### src/rtl/load_store_unit_if.sv
// Data-bus bundle between the load/store unit and the memory bridge.
// master drives busReq/busWe/busAddr/busByteEn/busWData; slave returns busRData/busAck.
interface load_store_unit_if;
    logic        busReq;
    logic        busWe;
    logic [31:0] busAddr;
    logic [3:0]  busByteEn;
    logic [31:0] busWData;
    logic [31:0] busRData;
    logic        busAck;

    modport master (
        output busReq, busWe, busAddr, busByteEn, busWData,
        input  busRData, busAck
    );

    modport slave (
        input  busReq, busWe, busAddr, busByteEn, busWData,
        output busRData, busAck
    );
endinterface

### src/rtl/load_store_unit.sv
// Load/store unit: single-outstanding req/ack data access with lane steering.
// Ports: clk, rst_n, memRead/memWrite/DQM/loadUnsigned/addr/writeData in, readData/stall/misaligned/busError out, bus (master).
module load_store_unit #(
    parameter int unsigned TIMEOUT_CYCLES = 255
) (
    input  logic                     clk,
    input  logic                     rst_n,
    input  logic                     memRead,
    input  logic                     memWrite,
    input  logic [1:0]               DQM,
    input  logic                     loadUnsigned,
    input  logic [31:0]              addr,
    input  logic [31:0]              writeData,
    output logic [31:0]              readData,
    output logic                     stall,
    output logic                     misaligned,
    output logic                     busError,
    load_store_unit_if.master        bus
);

    typedef enum logic [1:0] {
        IDLE,
        BUSY,
        DONE
    } state_t;

    localparam logic [15:0] LIMIT = 16'(TIMEOUT_CYCLES - 1);

    state_t      state;
    logic [15:0] cnt;
    logic [1:0]  size_q;
    logic [1:0]  off_q;
    logic        uns_q;

    logic        req;
    logic        is_byte;
    logic        is_half;
    logic        aligned;
    logic [3:0]  be_n;
    logic [31:0] wd_n;
    logic [31:0] sh;
    logic [7:0]  lane_b;
    logic [15:0] lane_h;
    logic [31:0] load_n;

    assign req     = memRead | memWrite;
    assign is_byte = (DQM == 2'b00);
    assign is_half = (DQM == 2'b01);
    assign aligned = is_byte
                   | (is_half & ~addr[0])
                   | (~is_byte & ~is_half & (addr[1:0] == 2'b00));

    always_comb begin
        be_n = 4'b1111;
        wd_n = writeData;
        unique case (1'b1)
            is_byte: begin
                be_n = 4'b0001 << addr[1:0];
                wd_n = {4{writeData[7:0]}};
            end
            is_half: begin
                be_n = 4'b0011 << {addr[1], 1'b0};
                wd_n = {2{writeData[15:0]}};
            end
            default: ;
        endcase
    end

    // Extraction uses the offset/size latched at request time.
    always_comb begin
        sh     = bus.busRData >> {off_q, 3'b000};
        lane_b = sh[7:0];
        lane_h = off_q[1] ? bus.busRData[31:16] : bus.busRData[15:0];
        load_n = bus.busRData;
        unique case (size_q)
            2'b00:   load_n = {{24{~uns_q & lane_b[7]}}, lane_b};
            2'b01:   load_n = {{16{~uns_q & lane_h[15]}}, lane_h};
            default: load_n = bus.busRData;
        endcase
    end

    // Gated by rst_n so stall reads 0 while reset is held.
    always_comb begin
        stall      = 1'b0;
        misaligned = 1'b0;
        if (rst_n) begin
            unique case (state)
                IDLE: begin
                    stall      = req & aligned;
                    misaligned = req & ~aligned;
                end
                BUSY:    stall = 1'b1;
                default: ;
            endcase
        end
    end

    always_ff @(posedge clk or negedge rst_n) begin
        if (!rst_n) begin
            state         <= IDLE;
            cnt           <= '0;
            size_q        <= '0;
            off_q         <= '0;
            uns_q         <= 1'b0;
            readData      <= '0;
            busError      <= 1'b0;
            bus.busReq    <= 1'b0;
            bus.busWe     <= 1'b0;
            bus.busAddr   <= '0;
            bus.busByteEn <= '0;
            bus.busWData  <= '0;
        end else begin
            busError <= 1'b0;
            unique case (state)
                IDLE: begin
                    if (req && aligned) begin
                        bus.busReq    <= 1'b1;
                        bus.busWe     <= memWrite;
                        bus.busAddr   <= {addr[31:2], 2'b00};
                        bus.busByteEn <= be_n;
                        bus.busWData  <= wd_n;
                        size_q        <= DQM;
                        off_q         <= addr[1:0];
                        uns_q         <= loadUnsigned;
                        cnt           <= '0;
                        state         <= BUSY;
                    end
                end
                BUSY: begin
                    // Ack has priority over an expiring timeout.
                    if (bus.busAck) begin
                        if (!bus.busWe) readData <= load_n;
                        bus.busReq <= 1'b0;
                        cnt        <= '0;
                        state      <= DONE;
                    end else if (cnt == LIMIT) begin
                        if (!bus.busWe) readData <= '0;
                        bus.busReq <= 1'b0;
                        busError   <= 1'b1;
                        cnt        <= '0;
                        state      <= DONE;
                    end else begin
                        cnt <= cnt + 16'd1;
                    end
                end
                DONE:    state <= IDLE;
                default: state <= IDLE;
            endcase
        end
    end

endmodule
### src/flat_wrapper.sv
// flat-port wrapper written by rule: the top's interface ports become plain ports
module load_store_unit_flat 
#(
    parameter int unsigned TIMEOUT_CYCLES = 255
)
  (clk, rst_n, memRead, memWrite, DQM, loadUnsigned, addr, writeData, readData, stall, misaligned, busError, bus_busReq, bus_busWe, bus_busAddr, bus_busByteEn, bus_busWData, bus_busRData, bus_busAck);
  load_store_unit_if bus_i ();
  input  logic clk;
  input  logic rst_n;
  input  logic memRead;
  input  logic memWrite;
  input  logic [1:0] DQM;
  input  logic loadUnsigned;
  input  logic [31:0] addr;
  input  logic [31:0] writeData;
  output logic [31:0] readData;
  output logic stall;
  output logic misaligned;
  output logic busError;
  output wire logic [$bits(bus_i.busReq)-1:0] bus_busReq;
  output wire logic [$bits(bus_i.busWe)-1:0] bus_busWe;
  output wire logic [$bits(bus_i.busAddr)-1:0] bus_busAddr;
  output wire logic [$bits(bus_i.busByteEn)-1:0] bus_busByteEn;
  output wire logic [$bits(bus_i.busWData)-1:0] bus_busWData;
  input wire logic [$bits(bus_i.busRData)-1:0] bus_busRData;
  input wire logic [$bits(bus_i.busAck)-1:0] bus_busAck;
  assign bus_busReq = bus_i.busReq;
  assign bus_busWe = bus_i.busWe;
  assign bus_busAddr = bus_i.busAddr;
  assign bus_busByteEn = bus_i.busByteEn;
  assign bus_busWData = bus_i.busWData;
  assign bus_i.busRData = bus_busRData;
  assign bus_i.busAck = bus_busAck;
  load_store_unit #(.TIMEOUT_CYCLES(TIMEOUT_CYCLES)) u_core (.clk(clk), .rst_n(rst_n), .memRead(memRead), .memWrite(memWrite), .DQM(DQM), .loadUnsigned(loadUnsigned), .addr(addr), .writeData(writeData), .readData(readData), .stall(stall), .misaligned(misaligned), .busError(busError), .bus(bus_i));
endmodule
### config.mk
export PLATFORM = ihp-sg13g2
export DESIGN_NAME = load_store_unit_flat
export DESIGN_NICKNAME = d
export VERILOG_FILES = /design/src/rtl/load_store_unit_if.sv /design/src/rtl/load_store_unit.sv /design/src/flat_wrapper.sv
export SDC_FILE = /design/constraint.sdc
export NUM_CORES = 1
export LEC_CHECK = 0
export ABC_AREA = 0
export ABC_CLOCK_PERIOD_IN_PS = 1100
export BUFFER_PORTS_ARGS = -buffer_cell sg13g2_buf_2
export CAP_MARGIN = 5
export CORE_UTILIZATION = 40
export DETAILED_ROUTE_END_ITERATION = 12
export PLACE_DENSITY = 0.68
export SKIP_LAST_GASP = 1
export SYNTH_ARGS = -nofsm -noshare
export SYNTH_HDL_FRONTEND = slang
export SYNTH_SLANG_ARGS = --single-unit
### constraint.sdc
create_clock -name clk -period 1.1 [get_ports clk]
set_input_delay 0.055 -clock clk [delete_from_list [all_inputs] [get_ports clk]]
set_output_delay 0.055 -clock clk [all_outputs]
set_load 0.01 [all_outputs]
### Yosys cells after proc, flatten, opt, wreduce, memory -nomap -nowiden

Cells that the tools add are included.

| storage, ports and cells | value |
|---|---|
| flip-flop bits (word level) | 124 |

| operators by class | value |
|---|---|
| add/sub/neg operators | 1 |
| eq/ne operators | 6 |
| shift operators | 3 |
| multiplexer cells | 27 |
| bitwise operators | 16 |
| reduce and logical (&&, ||, !) cells | 12 |

Operators with widths:

| kind | count |
|---|---|
| 32-bit 2-to-1 mux | 4 |
| 32-bit one-hot mux with 2 select lines | 2 |
| 16-bit 2-to-1 mux | 4 |
| 16-bit one-hot mux with 2 select lines | 1 |
| 32-bit by 5-bit right shift with 8-bit output | 1 |
| 16-bit by 1-bit adder with 16-bit output (second input constant) | 1 |
| 16-bit by 8-bit equality test with 1-bit output (second input constant) | 1 |
| 1-bit 2-to-1 mux | 9 |
| 2-bit logical NOT | 4 |
| 4-bit one-hot mux with 2 select lines | 1 |
| 1-bit bitwise AND | 7 |
| 2-bit by 1-bit equality test with 1-bit output (second input constant) | 3 |
| 2-bit 2-to-1 mux | 3 |
| 1-bit NOT | 6 |
| 2-bit AND reduction | 3 |
| 3-bit AND reduction | 2 |
| 1-bit one-hot mux with 2 select lines | 2 |
| 2-bit one-hot mux with 2 select lines | 1 |
| 2-bit nonzero test | 2 |
| 1-bit by 2-bit left shift with 4-bit output (first input constant) | 1 |
| 2-bit by 2-bit left shift with 4-bit output (first input constant) | 1 |
| 3-bit by 2-bit inequality test with 1-bit output (second input constant) | 1 |
| 1-bit OR | 3 |
| 2-bit by 1-bit inequality test with 1-bit output (second input constant) | 1 |
| 1-bit logical AND | 1 |

### Longest topological paths before layout

Gate-level depths: netlist of the first run.

| logic depth | value |
|---|---|
| word-level depth | 9 |
| gate-level depth with buffers | 8 |
| depth with buffers taken out | 5 |

### Worst setup path after synthesis of the first run

Ideal clock, no wire load.

| timing | value |
|---|---|
| kind | reg-to-reg |
| from | reg u_core.cnt[4] |
| to | reg u_core.readData[6] |
| library setup time | 0.119 ns |
| data arrival time | 1.095 ns |
| path slack | -0.114 ns |
| stages on the path, launching flop included | 9 |
| path buffers | 3 |
| period minus slack after synthesis | 1.214 ns |
| cells stage by stage | dfrbpq_1 and4_1 buf_2 nand4_1 o21ai_1 nand3_1 buf_4 buf_8 a21o_1 |

| between the ends | value |
|---|---|
| word-level cells in the longest chain between the ends | 3 |

Ends and longest elaborated chain:

| item | line | text |
|---|---|---|
| start: declaration | load_store_unit.sv:30 | `logic [15:0] cnt;` |
| start signal: assignment | load_store_unit.sv:143 | `cnt <= cnt + 16'd1;` |
| 16-bit by 8-bit equality test with 1-bit output | load_store_unit.sv:136 | `end else if (cnt == LIMIT) begin` |
| 2-bit nonzero test (no source line) | -- |  |
| 3-bit AND reduction (no source line) | -- |  |
| end signal: assignment | load_store_unit.sv:132 | `if (!bus.busWe) readData <= load_n;` |
| end: declaration | load_store_unit.sv:14 | `output logic [31:0] readData,` |

No other way between the ends.
A chain may end at the register's enable or synchronous reset.

### Final worst setup path of the first run

| timing | value |
|---|---|
| from | reg u_core.cnt[6] |
| to | reg u_core.readData[1] |

The elaborated chain is that of the path after synthesis.

==> results.txt, run 1 <==
The flow ran to the end, but the final reports show violations. The checks that failed: fanout limit, setup timing. Worst slew margin relative to its limit: 0.824. The H-tree was split into 5 levels.

The floorplan core area was 27000 um2. For the worst setup path, the data required time is 1.35 ns. The sequential-to-total area share from yosys stat came out at 0.546. The post-synthesis cell area is 11100 um2, and the number of buffers added by the clock tree synthesis step is 49.

The sum of Metal3 wire segment lengths after detailed routing was 13100 um; the horizontal die dimension was 202 um. The worst-case IR drop observed on VDD is 28.8 mV. TritonCTS built the clock tree. The most critical setup path has its endpoint at u_core.readData[1]. The tap cell instance count is 0, and the leftover overflow at the end of global routing is 0. The minimum setup slack in the final design was -0.154 ns; the highest fanout seen on the critical path was 8. Detailed placement finished with a half-perimeter wire length of 21200 um.

Wire length of the first global-routing pass: 44800 um. The total routing resource utilization after global routing was 0.0962. The net count of the finished layout is 1171.

The via count of the first global-routing pass is 6277, and the count of filler cells inserted in the layout is 1246. After detailed placement, the total cell area comes to 13900 um2. In this run the deepest clock path goes through 3 buffers.

For the number of DRC violations after detailed routing, the log shows 0. The end-of-flow core utilization is 0.647, and the worst-case clock skew is 0.0112 ns. For the number of antenna repair diodes, the log shows 0.

The number of search-and-repair iterations in the first detailed-routing pass is 4. The share of the clock period used by the worst path was 1.14; the setup slack on the worst flop-to-flop path was -0.15 ns. For the amount of wire on Metal4 after detailed routing, the log shows 1080 um. The average instance area after synthesis was 18.4 um2.

The finished cells cover 17500 um2. The path class of the tightest hold or removal check is input pin to asynchronous set/reset pin. The overall die area came out at 40700 um2. Total vias in the final route: 6028. The routed design has 29900 um of wire.

For the pin with the worst max-slew slack, the measured transition is 0.442 ns. The achievable clock frequency is 798 MHz, and the logic depth of the worst register-to-register path is 7. The worst setup path is of the register to register kind.

Synthesis inferred 124 register bits. For this block, wires on Metal2 add up to 15800 um. The power per unit of standard cell area works out to 1220 nW/um2. The number of vias per cell after detailed routing works out to 5.64.

The max-fanout violation count is 1. Tracing the worst setup path back leads to its startpoint at u_core.cnt[6]. The logs give 1 for the count of synthesis-stage warnings from yosys and 1.50 ns for the data arrival time at the worst-slack endpoint.

The share of final-layout standard cells stronger than drive strength 1 was 0.318. Setup repair after global routing could not meet its margin everywhere. The tools report the number of rows in the core area as 43.

The tools report the initial antenna violation count as 0. During I/O placement, the number of pins put on the boundary was 209. The routed wire length per instance works out to 28.0 um. Endpoint kind of the worst setup timing path: a register. The worst setup path is launched from a register. The analysis attributes to cell leakage a power of 775 nW.

The cell count after synthesis came out at 606. The worst path needs 1.25 ns of the cycle, external delays included. Clock-pin transition on the worst setup and hold timing paths: 0.02 ns.

Counting distinct cell types in the post-synthesis netlist gives 33. Number of port buffers: 206. The startpoint identified for the worst register-to-register timing path is u_core.cnt[6]. The worst register-to-register path ends at u_core.readData[1]. The top flip-flop cell by instance count after synthesis was dfrbpq_1. Clock root buffer master: buf_8. Effective utilization at floorplan: 0.412. The minimum hold slack is 0.0226 ns, and the number of endpoints with negative hold slack in the final report is 0.

The clock reaches the later pin of the worst-skew pair after 0.37 ns. The total count of max-transition violations in the final report was 0; the post-synthesis to final-layout area growth was 57.0%. Max-cap violations in this run came to 0.

The die extent in y is 202 um. Once detail routing completed, the nets flagged for antenna violations numbered 0. The tree built by TritonCTS fans out to 124 sinks. The congestion estimate from routability-driven global placement came to 0.596. Setup violations remaining at the end of the flow were counted as 49. Entering global routing, the biggest net connects 17 pins. Violation count after the first detailed-route iteration: 332.
-- Yosys cell counts (all sizes together), types with 6 or more instances --
library cell	count	area, um2
o21ai	49	445
mux2	49	889
a21oi	46	423
nor4	10	120
nor3	17	161
dfrbpq	124	6070
a22oi	10	108
nand3	9	81.6
nand3b	6	76.2
nand2	58	421
inv	16	87.1
nor2b	31	281
nor2	21	160
and2	7	63.5
nand4	11	120
nand2b	18	163
xnor2	6	87.1
buf	48	486
a21o	59	749
-- worst max-delay path: stages (launching register included) --
cell      delay (ns)
dfrbpq_1        0.17
and4_1          0.19
nand4_1         0.19
o21ai_1         0.14
nand3_1         0.11
buf_4           0.12
buf_8           0.09
a21o_1          0.12
-- worst min path at each step --
stage	to	slack [ns]	cells past startpoint
global route	u_core.readData[15]	0.001	4
global placement	u_core.busError	0.23	2
finish	u_core.readData[12]	0.02	2
CTS	u_core.bus.busWData[15]	0.006	3
detailed placement	u_core.busError	0.23	2
floorplan	u_core.busError	0.12	1
-- layer usage --
metal,GRT usage,share of wire,vias up
Metal3,0.150,0.44,143
Metal4,0.00216,0.036,0
Metal2,0.243,0.53,2747
Metal5,0,0,-
Metal1,-,-,3138
-- kinds of logic after synthesis --
logic type,share of synthesized area
DFF,0.546
other,0.000652
muxes,0.0799
and+or+nand+nor,0.156
AOI/OAI and AO/OA,0.156
buffers and inverters,0.0515
xor gates and xnor gates,0.00913
-- power breakdown --
group	switching, W	internal (W)	total (W)
logic	0.00267	0.00329	0.00596
clock network	0.00168	0.00431	0.00599
registers	0.000732	0.00866	0.00939
total	0.00508	0.0163	0.0213
-- cell usage in the layout, fill, tap and decap left out, types with 7 or more instances in the layout --
cell type and count:
a21o_1 59, a21oi_1 45, a22oi_1 10, and2_1 7
buf_1 89, buf_16 19, buf_2 229, buf_4 16
buf_8 54, dfrbpq_1 120, dlygate4sd3_1 99, inv_1 20
mux2_1 49, nand2_1 54, nand2b_1 18, nand3_1 9
nand4_1 11, nor2_1 18, nor2b_1 31, nor3_1 10
nor3_2 7, nor4_1 7, o21ai_1 49
-- per-stage QoR --
step / setup WS, ns / setup TNS [ns] / power, W / std cells
after floorplan: -0.0409 / -1.43 / 0.0121 / 607
after global placement: -0.0726 / -2.72 / 0.0147 / 903
after detailed placement: -0.118 / -4.79 / 0.0148 / 903
after CTS: -0.129 / -7.00 / 0.0211 / 1062
after global routing: -0.218 / -9.36 / 0.0223 / 1069
final: -0.154 / -5.74 / 0.0213 / 1069
-- timing repair --
item / 4_1_cts / 5_1_grt
gates resized for setup: 16 / 26
gates cloned: 0 / 0
setup buffers: 10 / 8
setup endpoints to repair: 80 / 122
hold buffers: 98 / 1
pin swaps: 18 / 10
hold endpoints to repair: 94 / 1
-- state kept, by name, summed over array words and instances, names as in the netlist --
signal / flops
u_core.bus.busAddr: 30
u_core.bus.busByteEn: 4
u_core.bus.busReq: 1
u_core.bus.busWData: 32
u_core.bus.busWe: 1
u_core.busError: 1
u_core.cnt: 16
u_core.off_q: 2
u_core.readData: 32
u_core.size_q: 2
u_core.state: 2
u_core.uns_q: 1
-- cell type report --
type,count,area [um2],share of cell area
Sequential cell,124,6080,0.348
Timing Repair Buffer,457,5200,0.298
Multi-Input combinational cell,417,4550,0.261
Clock buffer,49,1500,0.0861
Inverter,16,87.1,0.00499
Clock inverter,4,21.8,0.00125
Tie cell,2,14.5,0.000831
No activity file was read; power rests on OpenSTA's default activity.
==> inputs of run 2 (changes only) <==
--- a/config.mk
+++ b/config.mk
@@ -9,6 +9,7 @@
 export ABC_CLOCK_PERIOD_IN_PS = 1100
 export BUFFER_PORTS_ARGS = -buffer_cell sg13g2_buf_2
 export CAP_MARGIN = 5
+export CORE_MARGIN = 18
 export CORE_UTILIZATION = 40
 export DETAILED_ROUTE_END_ITERATION = 12
 export PLACE_DENSITY = 0.68
==> run 2 against run 1 <==
  * The flow still finishes with violations (fanout limit, setup timing)
  * Combinational power up 2%
  * Sequential share of layout area down 0.22 points
  * Global-route usage up 0.43 points
  * Clock power up 1%
  * Critical endpoint is now u_core.readData[28]
  * Clock skew up 0.00095 ns
  * Largest cell class unchanged
  * Die area up 0.99%
  * Sequential power about the same
  * Highest routed layer unchanged
  * Cell area up 0.65%
  * Flip-flop and latch count unchanged
  * Cell count up 0.65%
  * First-iteration DRC count down 14%
  * Setup slack worse by 0.015 ns
  * Largest power group unchanged
==> results.txt, run 2 (synthesis gave the netlist of run 1 again) <==
The run finished, with violations left. The checks that failed: fanout limit, setup timing. The share of total power in sequential cells is 0.437, and the share of the clock period used by the worst path is 1.15. The share of final-layout standard cells stronger than drive strength 1 is 0.328, and the actual transition at the worst max-transition pin is 0.230 ns.

The internal portion of the total power is 0.0163 W. The cell sitting at the root of the clock tree is a buf_8. Static timing analysis puts the maximum clock frequency at 789 MHz. The critical path is of the register to register type. Across the run, the number of max-cap violations was 0.

In this run the worst setup path begins at u_core.cnt[7]. The wire length of the first global-routing pass is 47000 um, and the data arrival time at the worst-slack endpoint is 1.52 ns. In the final layout, the registers with the most flip-flops are u_core.bus.busWData (32), u_core.readData (32), u_core.bus.busAddr (30). For the worst-skew pair, the clock arrives at the later sink with an insertion delay of 0.37 ns. Including well taps, the total number of placed cells is 896. The HPWL after detailed placement is 21400 um. For this design the top-level I/O count stands at 209.

TritonCTS built the clock tree. The horizontal die dimension works out to 203 um. Clock-pin slew was measured on the worst setup and hold paths at 0.03 ns. The worst-case clock skew is 0.0121 ns.

Counting the buffers created by CTS gives 49. 0 antenna diodes ended up in the layout. The part of the total power dissipated in the clock network is 0.281. For the part of the power in combinational logic, the log shows 0.282.

In the routed design, unresolved DRC markers number 0. The logic depth of the worst register-to-register path was 7. The routed design has 31500 um of wire. The tools report the start point of the worst hold path as addr[0]. The post-synthesis to final-layout area growth was 58.0%; the number of buffers on the longest clock path was 3.

Net load switching power: 0.00521 W. Power spread over the standard cell area amounts to 1230 nW/um2. The run gives -0.225 ns as the pre-CTS setup slack.

The floorplan step defined a die boundary enclosing 41100 um2. Setup repair after global routing could not meet its margin everywhere. In this run the static leakage power is 763 nW. The H-tree generated during clock tree synthesis spans 5 levels. The worst hold-check path type was input pin to register. For this block, the via count after detailed routing is 6065.

The tools report the number of standard cells in the final layout excluding fillers as 1076. Entering global routing, the biggest net connects 17 pins. The startpoint of the most critical register-to-register path is u_core.cnt[7].

The detailed router finished its first iteration with 286 violations. The net switching share of the total power is 0.242, and the required time at the endpoint of the critical path is 1.35 ns. The die extent in y is 203 um.

The logs give 0 for the number of endpoints with negative hold slack in the final report and 1176 for the net count reported at finish. The effective utilization at floorplan is 0.412. Number of rows in the core area: 43. The endpoint kind of the worst setup timing path is a register. The run gives 0.908 as the worst slew margin relative to its limit.

The post-route minimum period is 1.27 ns, and the total power draw is 0.0215 W. The worst hold path passes through 3 cells. The setup slack on the worst flop-to-flop path is -0.17 ns, and the via count of the first global-routing pass is 6505. The leftover overflow at the end of global routing came out at 0. Along the worst path, the maximum fanout reaches 8. The library cell used most frequently in the layout, excluding fill and tap cells, is buf_2. In this run the standard cell core region covers 27000 um2. The top cell types in the final layout, fill and taps aside, are buf_2 (239), dfrbpq_1 (119), dlygate4sd3_1 (102). For this design, the sink count on the clock tree is 124. The number of port buffers works out to 206.

For the max-fanout violation count, the log shows 1. The flow inserted 0 tap cells. The number of vias per cell after detailed routing came out at 5.64. The number of setup violations in the final report was 52; the total count of max-transition violations in the final report was 0. The tools report the startpoint kind of the worst setup timing path as a register. After detailed routing, the average wire length per cell comes to 29.2 um. The logs give 15.5 mV for the worst supply voltage drop on vdd and 0.0114 ns for the minimum hold slack. The tools report the number of search-and-repair iterations in the first detailed-routing pass as 4. The global placer's final weighted congestion is 0.593, and the minimum setup slack in the final design is -0.168 ns. The initial antenna violation count was 0; the remaining number of nets flagged by the antenna check after routing was 0. The total routing resource utilization after global routing was 0.100.
-- run 2: cell count changes in the layout (fill, tap and decap cells not counted), sizes merged --
cell / before / now
dlygate4sd3: 99 / 102
buf: 407 / 411
-- run 2: final timing paths --
check                                                to
worst max-delay path                u_core.readData[28]
worst min-delay path                    u_core.off_q[0]
worst max register to register      u_core.readData[28]
worst min register to register  u_core.bus.busWData[20]
max in group asynchronous                u_core.cnt[14]
min in group asynchronous       u_core.bus.busWData[24]
-- run 2: power by group through the flow --
stage	Sequential, W	Combinational (W)	Clock (W)
CTS	0.00938	0.00573	0.00610
detailed placement	0.00939	0.00536	0
global route	0.00956	0.00655	0.00634
global placement	0.00939	0.00526	0
floorplan	0.00953	0.00258	0
finish	0.00941	0.00607	0.00606
-- run 2: area by class of cell --
cell class / count / area (um2)
clock buffers: 51 / 1520
multi-input cells: 417 / 4600
fillers: 1273 / 9410
tie cells: 2 / 14.5
flip-flops and latches: 124 / 6080
repair buffers: 462 / 5260
inverters: 16 / 87.1
clock inverters: 4 / 21.8
-- run 2: metrics by stage --
step	area, um2	util	TNS [ns]
after floorplan	11200	-	-1.43
after CTS	17300	0.639	-3.69
after global routing	17600	0.651	-9.88
after detailed placement	13800	0.512	-5.65
final	17600	0.651	-6.57
after global placement	13800	0.512	-3.97
-- run 2: what timing repair did --
item / CTS / global route
resized for setup: 14 / 37
endpoints found under the hold margin: 97 / 1
pin swaps: 23 / 19
setup buffers: 21 / 5
hold buffers: 101 / 1
setup endpoints to repair: 69 / 74
-- run 2: per-layer routing --
metal,track usage,part of all wire,routed length (um)
Metal2,0.254,0.54,17000
Metal5,0,0,0
Metal3,0.153,0.42,13300
Metal4,0.00699,0.038,1180
-- run 2: worst max-delay path, stage by stage, from the launching register on --
cell	delay (ns)
dfrbpq_2	0.18
and4_1	0.18
nand4_1	0.18
o21ai_1	0.15
nand3_1	0.13
buf_8	0.12
buf_4	0.09
a21o_1	0.10
==> inputs of run 3 (changes only) <==
--- a/config.mk
+++ b/config.mk
@@ -13,6 +13,7 @@
 export CORE_UTILIZATION = 40
 export DETAILED_ROUTE_END_ITERATION = 12
 export PLACE_DENSITY = 0.68
+export REMOVE_ABC_BUFFERS = 1
 export SKIP_LAST_GASP = 1
 export SYNTH_ARGS = -nofsm -noshare
 export SYNTH_HDL_FRONTEND = slang
==> run 3 against run 2 <==
  * The flow still finishes with violations (fanout limit, setup timing)
  * Fmax rose by 5.0%
  * Largest power group unchanged
  * Utilization is 1.8 points higher
  * Cell area up 2.8%
==> results.txt, run 3 (synthesis gave the netlist of run 1 again) <==
The minimum setup slack in the final design came out at -0.108 ns. For the wire length of the first global-routing pass, the log shows 45900 um. Summed over all nets, the switching power comes to 0.00539 W. The die extent in y is 203 um, and the routed wire length per instance is 28.9 um. Counting along the longest clock path gives a buffer depth of 3. The post-synthesis to final-layout area growth is 62.5%, and the part of the total power dissipated in the clock network is 0.274. The share of final-layout standard cells stronger than drive strength 1 is 0.323. The leftover overflow at the end of global routing was 0; the total routing resource utilization after global routing was 0.0972.

The net switching share of the total power was 0.243; the floorplan core area was 27000 um2. Across the VDD grid, the largest voltage drop is 24.9 mV. The design received a total of 0 well taps at floorplan.

The finished layout holds 1089 standard cells, fillers aside. The tools report the clock latency on the worst-skew pair as 0.37 ns. In this run, the number of DRC markers left after iteration 0 of detailed routing was 309. For this design the ratio of total power to cell area is 1230 nW/um2. The critical setup path kind was register to register. Data on the critical path arrives at its endpoint at 1.46 ns. The number of vias per cell after detailed routing is 5.79. The clock-pin transition on the worst setup and hold timing paths came out at 0.02 ns. The first detailed-routing pass took 4 iterations.

The overall die area is 41100 um2, and the placed wire-length estimate is 21100 um. Setup repair after global routing could not meet its margin everywhere. The path class of the tightest hold or removal check is input pin to register.

The most common library cell in the layout ignoring fill and taps was buf_2. The start point of the worst hold path was bus_busRData[14]. Entering global routing, the biggest net connects 17 pins. The number of antenna diodes in the final layout is 0. The via count of the first global-routing pass is 6489. The tool flagged a number of max-cap violations equal to 0.

The run finished, with violations left. 209 I/O pins were placed. The run gives 1179 as the count of filler cells inserted in the layout. The worst-case clock skew is 0.00654 ns. The routed design has 31400 um of wire. The library cells used most frequently in the layout, excluding fill and tap cells, are buf_2 (231), dfrbpq_1 (119), dlygate4sd3_1 (104). The number of setup violations in the final report was 63.

The detail route stage leaves a number of antenna-violating nets equal to 0. The number of DRC violations after detailed routing is 0, and the combined area of the multi-input logic cells is 4590 um2. The post-layout instance area was 18100 um2. For this design, the slowest cell found on the critical path is and4_1.

TritonCTS built the clock tree. In this run the worst setup path begins at u_core.cnt[7]. The final reports fail on fanout limit, setup timing. The highest fanout seen on the critical path is 8, and the static leakage power is 759 nW. The tools report the number of buffers added by the clock tree synthesis step as 49. Internal power comes to 0.0168 W. Endpoint kind of the worst setup timing path: a register.

The part of the power in combinational logic is 0.301, and the number of port buffers is 206. At the end of the flow, the number of nets in the layout was 1191. The sum of buffers and inverters on the critical path is 3, and the post-route minimum period is 1.21 ns.

The number of endpoints with negative hold slack in the final report was 0. Share of the clock period used by the worst path: 1.10. For this run, the top clock speed supported by timing is 828 MHz. In this design, the stage delay of the slowest critical-path cell is 0.18 ns. The worst register-to-register path begins at u_core.cnt[7]. Clock root buffer master: buf_8. Post-detailed-placement cell area: 13900 um2. Walking the worst path, the cells encountered are and4_1 > nand4_1 > buf_1 > o21ai_1 > nand3_1 > buf_8 > buf_4 > a21o_1. The max-fanout violation count is 1. The tools report the required time at the endpoint of the critical path as 1.35 ns. In this design, the largest share of critical-path delay is due to simple AND/OR/NAND/NOR gates. The TritonCTS sink count was 124. The horizontal die dimension works out to 203 um. The logs give -0.11 ns for the setup slack on the worst flop-to-flop path and 0.425 for the share of total power in sequential cells.

Effective utilization at floorplan: 0.412. The total count of max-transition violations in the final report is 0, and the total vias in the final route is 6302. The sequential standard cell area is 6080 um2.

At the end of routability-driven placement, the weighted congestion stood at 0.580. For the pin with the worst max-slew slack, the measured transition is 0.234 ns. Number of rows in the core area: 43. The tools report the initial antenna violation count as 0.

In the final layout, the registers with the most flip-flops are u_core.bus.busWData (32), u_core.readData (32), u_core.bus.busAddr (30). The clock tree synthesis step divided the H-tree into 5 levels. The run gives 905 as the cell count after placement. The worst slew margin relative to its limit was 0.907.

The tools report the startpoint kind of the worst setup timing path as a register. For the end-of-flow core utilization, the log shows 0.670.
==> run 3: cell types whose count changed in the layout (fill, tap and decap cells not counted), moves of 2 or more <==
| cell | change |
|---|---|
| buf_16 | +11 |
| buf_1 | +15 |
| buf_4 | -11 |
| buf_8 | +4 |
| nor3_2 | -2 |
| nor3_1 | +2 |
| nand2_1 | -6 |
| buf_2 | -8 |
| nand2_2 | +6 |
| dlygate4sd3_1 | +2 |
==> run 3: what timing repair did <==
action                     in CTS  in global routing
setup buffers                  12                 17
setup endpoints to repair      49                124
resized for setup              14                 74
hold endpoints to repair       97                  0
pin swaps                      18                 32
hold buffers                  104                  0
==> run 3: worst min-delay path, stage by stage <==
cell,delay [ns]
buf_2,0.07
a22oi_1,0.08
a21oi_1,0.08
a21o_1,0.07
==> run 3: area by class of cell <==
class	count	area share
Inverter	16	0.00482
Clock buffer	49	0.0832
Multi-Input combinational cell	417	0.254
Sequential cell	124	0.337
Clock inverter	4	0.00120
Tie cell	2	0.000803
Timing Repair Buffer	477	0.319
==> run 3: worst paths after layout <==
path | endpoint | depth (start not counted)
min | u_core.readData[14] | 4
min in group asynchronous | u_core.bus.busWData[31] | 2
max in group asynchronous | u_core.off_q[0] | 3
min reg2reg | u_core.bus.busWData[19] | 2
max | u_core.readData[18] | 8
max reg2reg | u_core.readData[18] | 8
==> run 3: per-stage QoR <==
| stage | TNS [ns] | power (W) | setup slack, ns | hold slack [ns] |
|---|---|---|---|---|
| floorplan | -187.30 | 0.0123 | -2.42 | 0.116 |
| global placement | -3.26 | 0.0147 | -0.134 | 0.247 |
| detailed placement | -3.94 | 0.0148 | -0.161 | 0.248 |
| CTS | -4.42 | 0.0212 | -0.122 | 0.00714 |
| global route | -12.69 | 0.0231 | -0.215 | 0.0310 |
| finish | -3.77 | 0.0222 | -0.108 | 0.0233 |
==> run 3: power groups by stage <==
stage | Combinational (W) | Sequential, W | Clock (W)
after floorplan | 0.00255 | 0.00977 | 0
after global placement | 0.00537 | 0.00934 | 0
after detailed placement | 0.00543 | 0.00936 | 0
after CTS | 0.00579 | 0.00936 | 0.00609
after global routing | 0.00716 | 0.00955 | 0.00635
final | 0.00667 | 0.00941 | 0.00608
==> run 3: per-layer routing <==
layer | track usage | up-vias | wire, um
Metal1 | - | 3173 | -
Metal2 | 0.246 | 2968 | 17100
Metal3 | 0.150 | 161 | 13400
Metal4 | 0.00398 | 0 | 950
Metal5 | 0 | - | 0
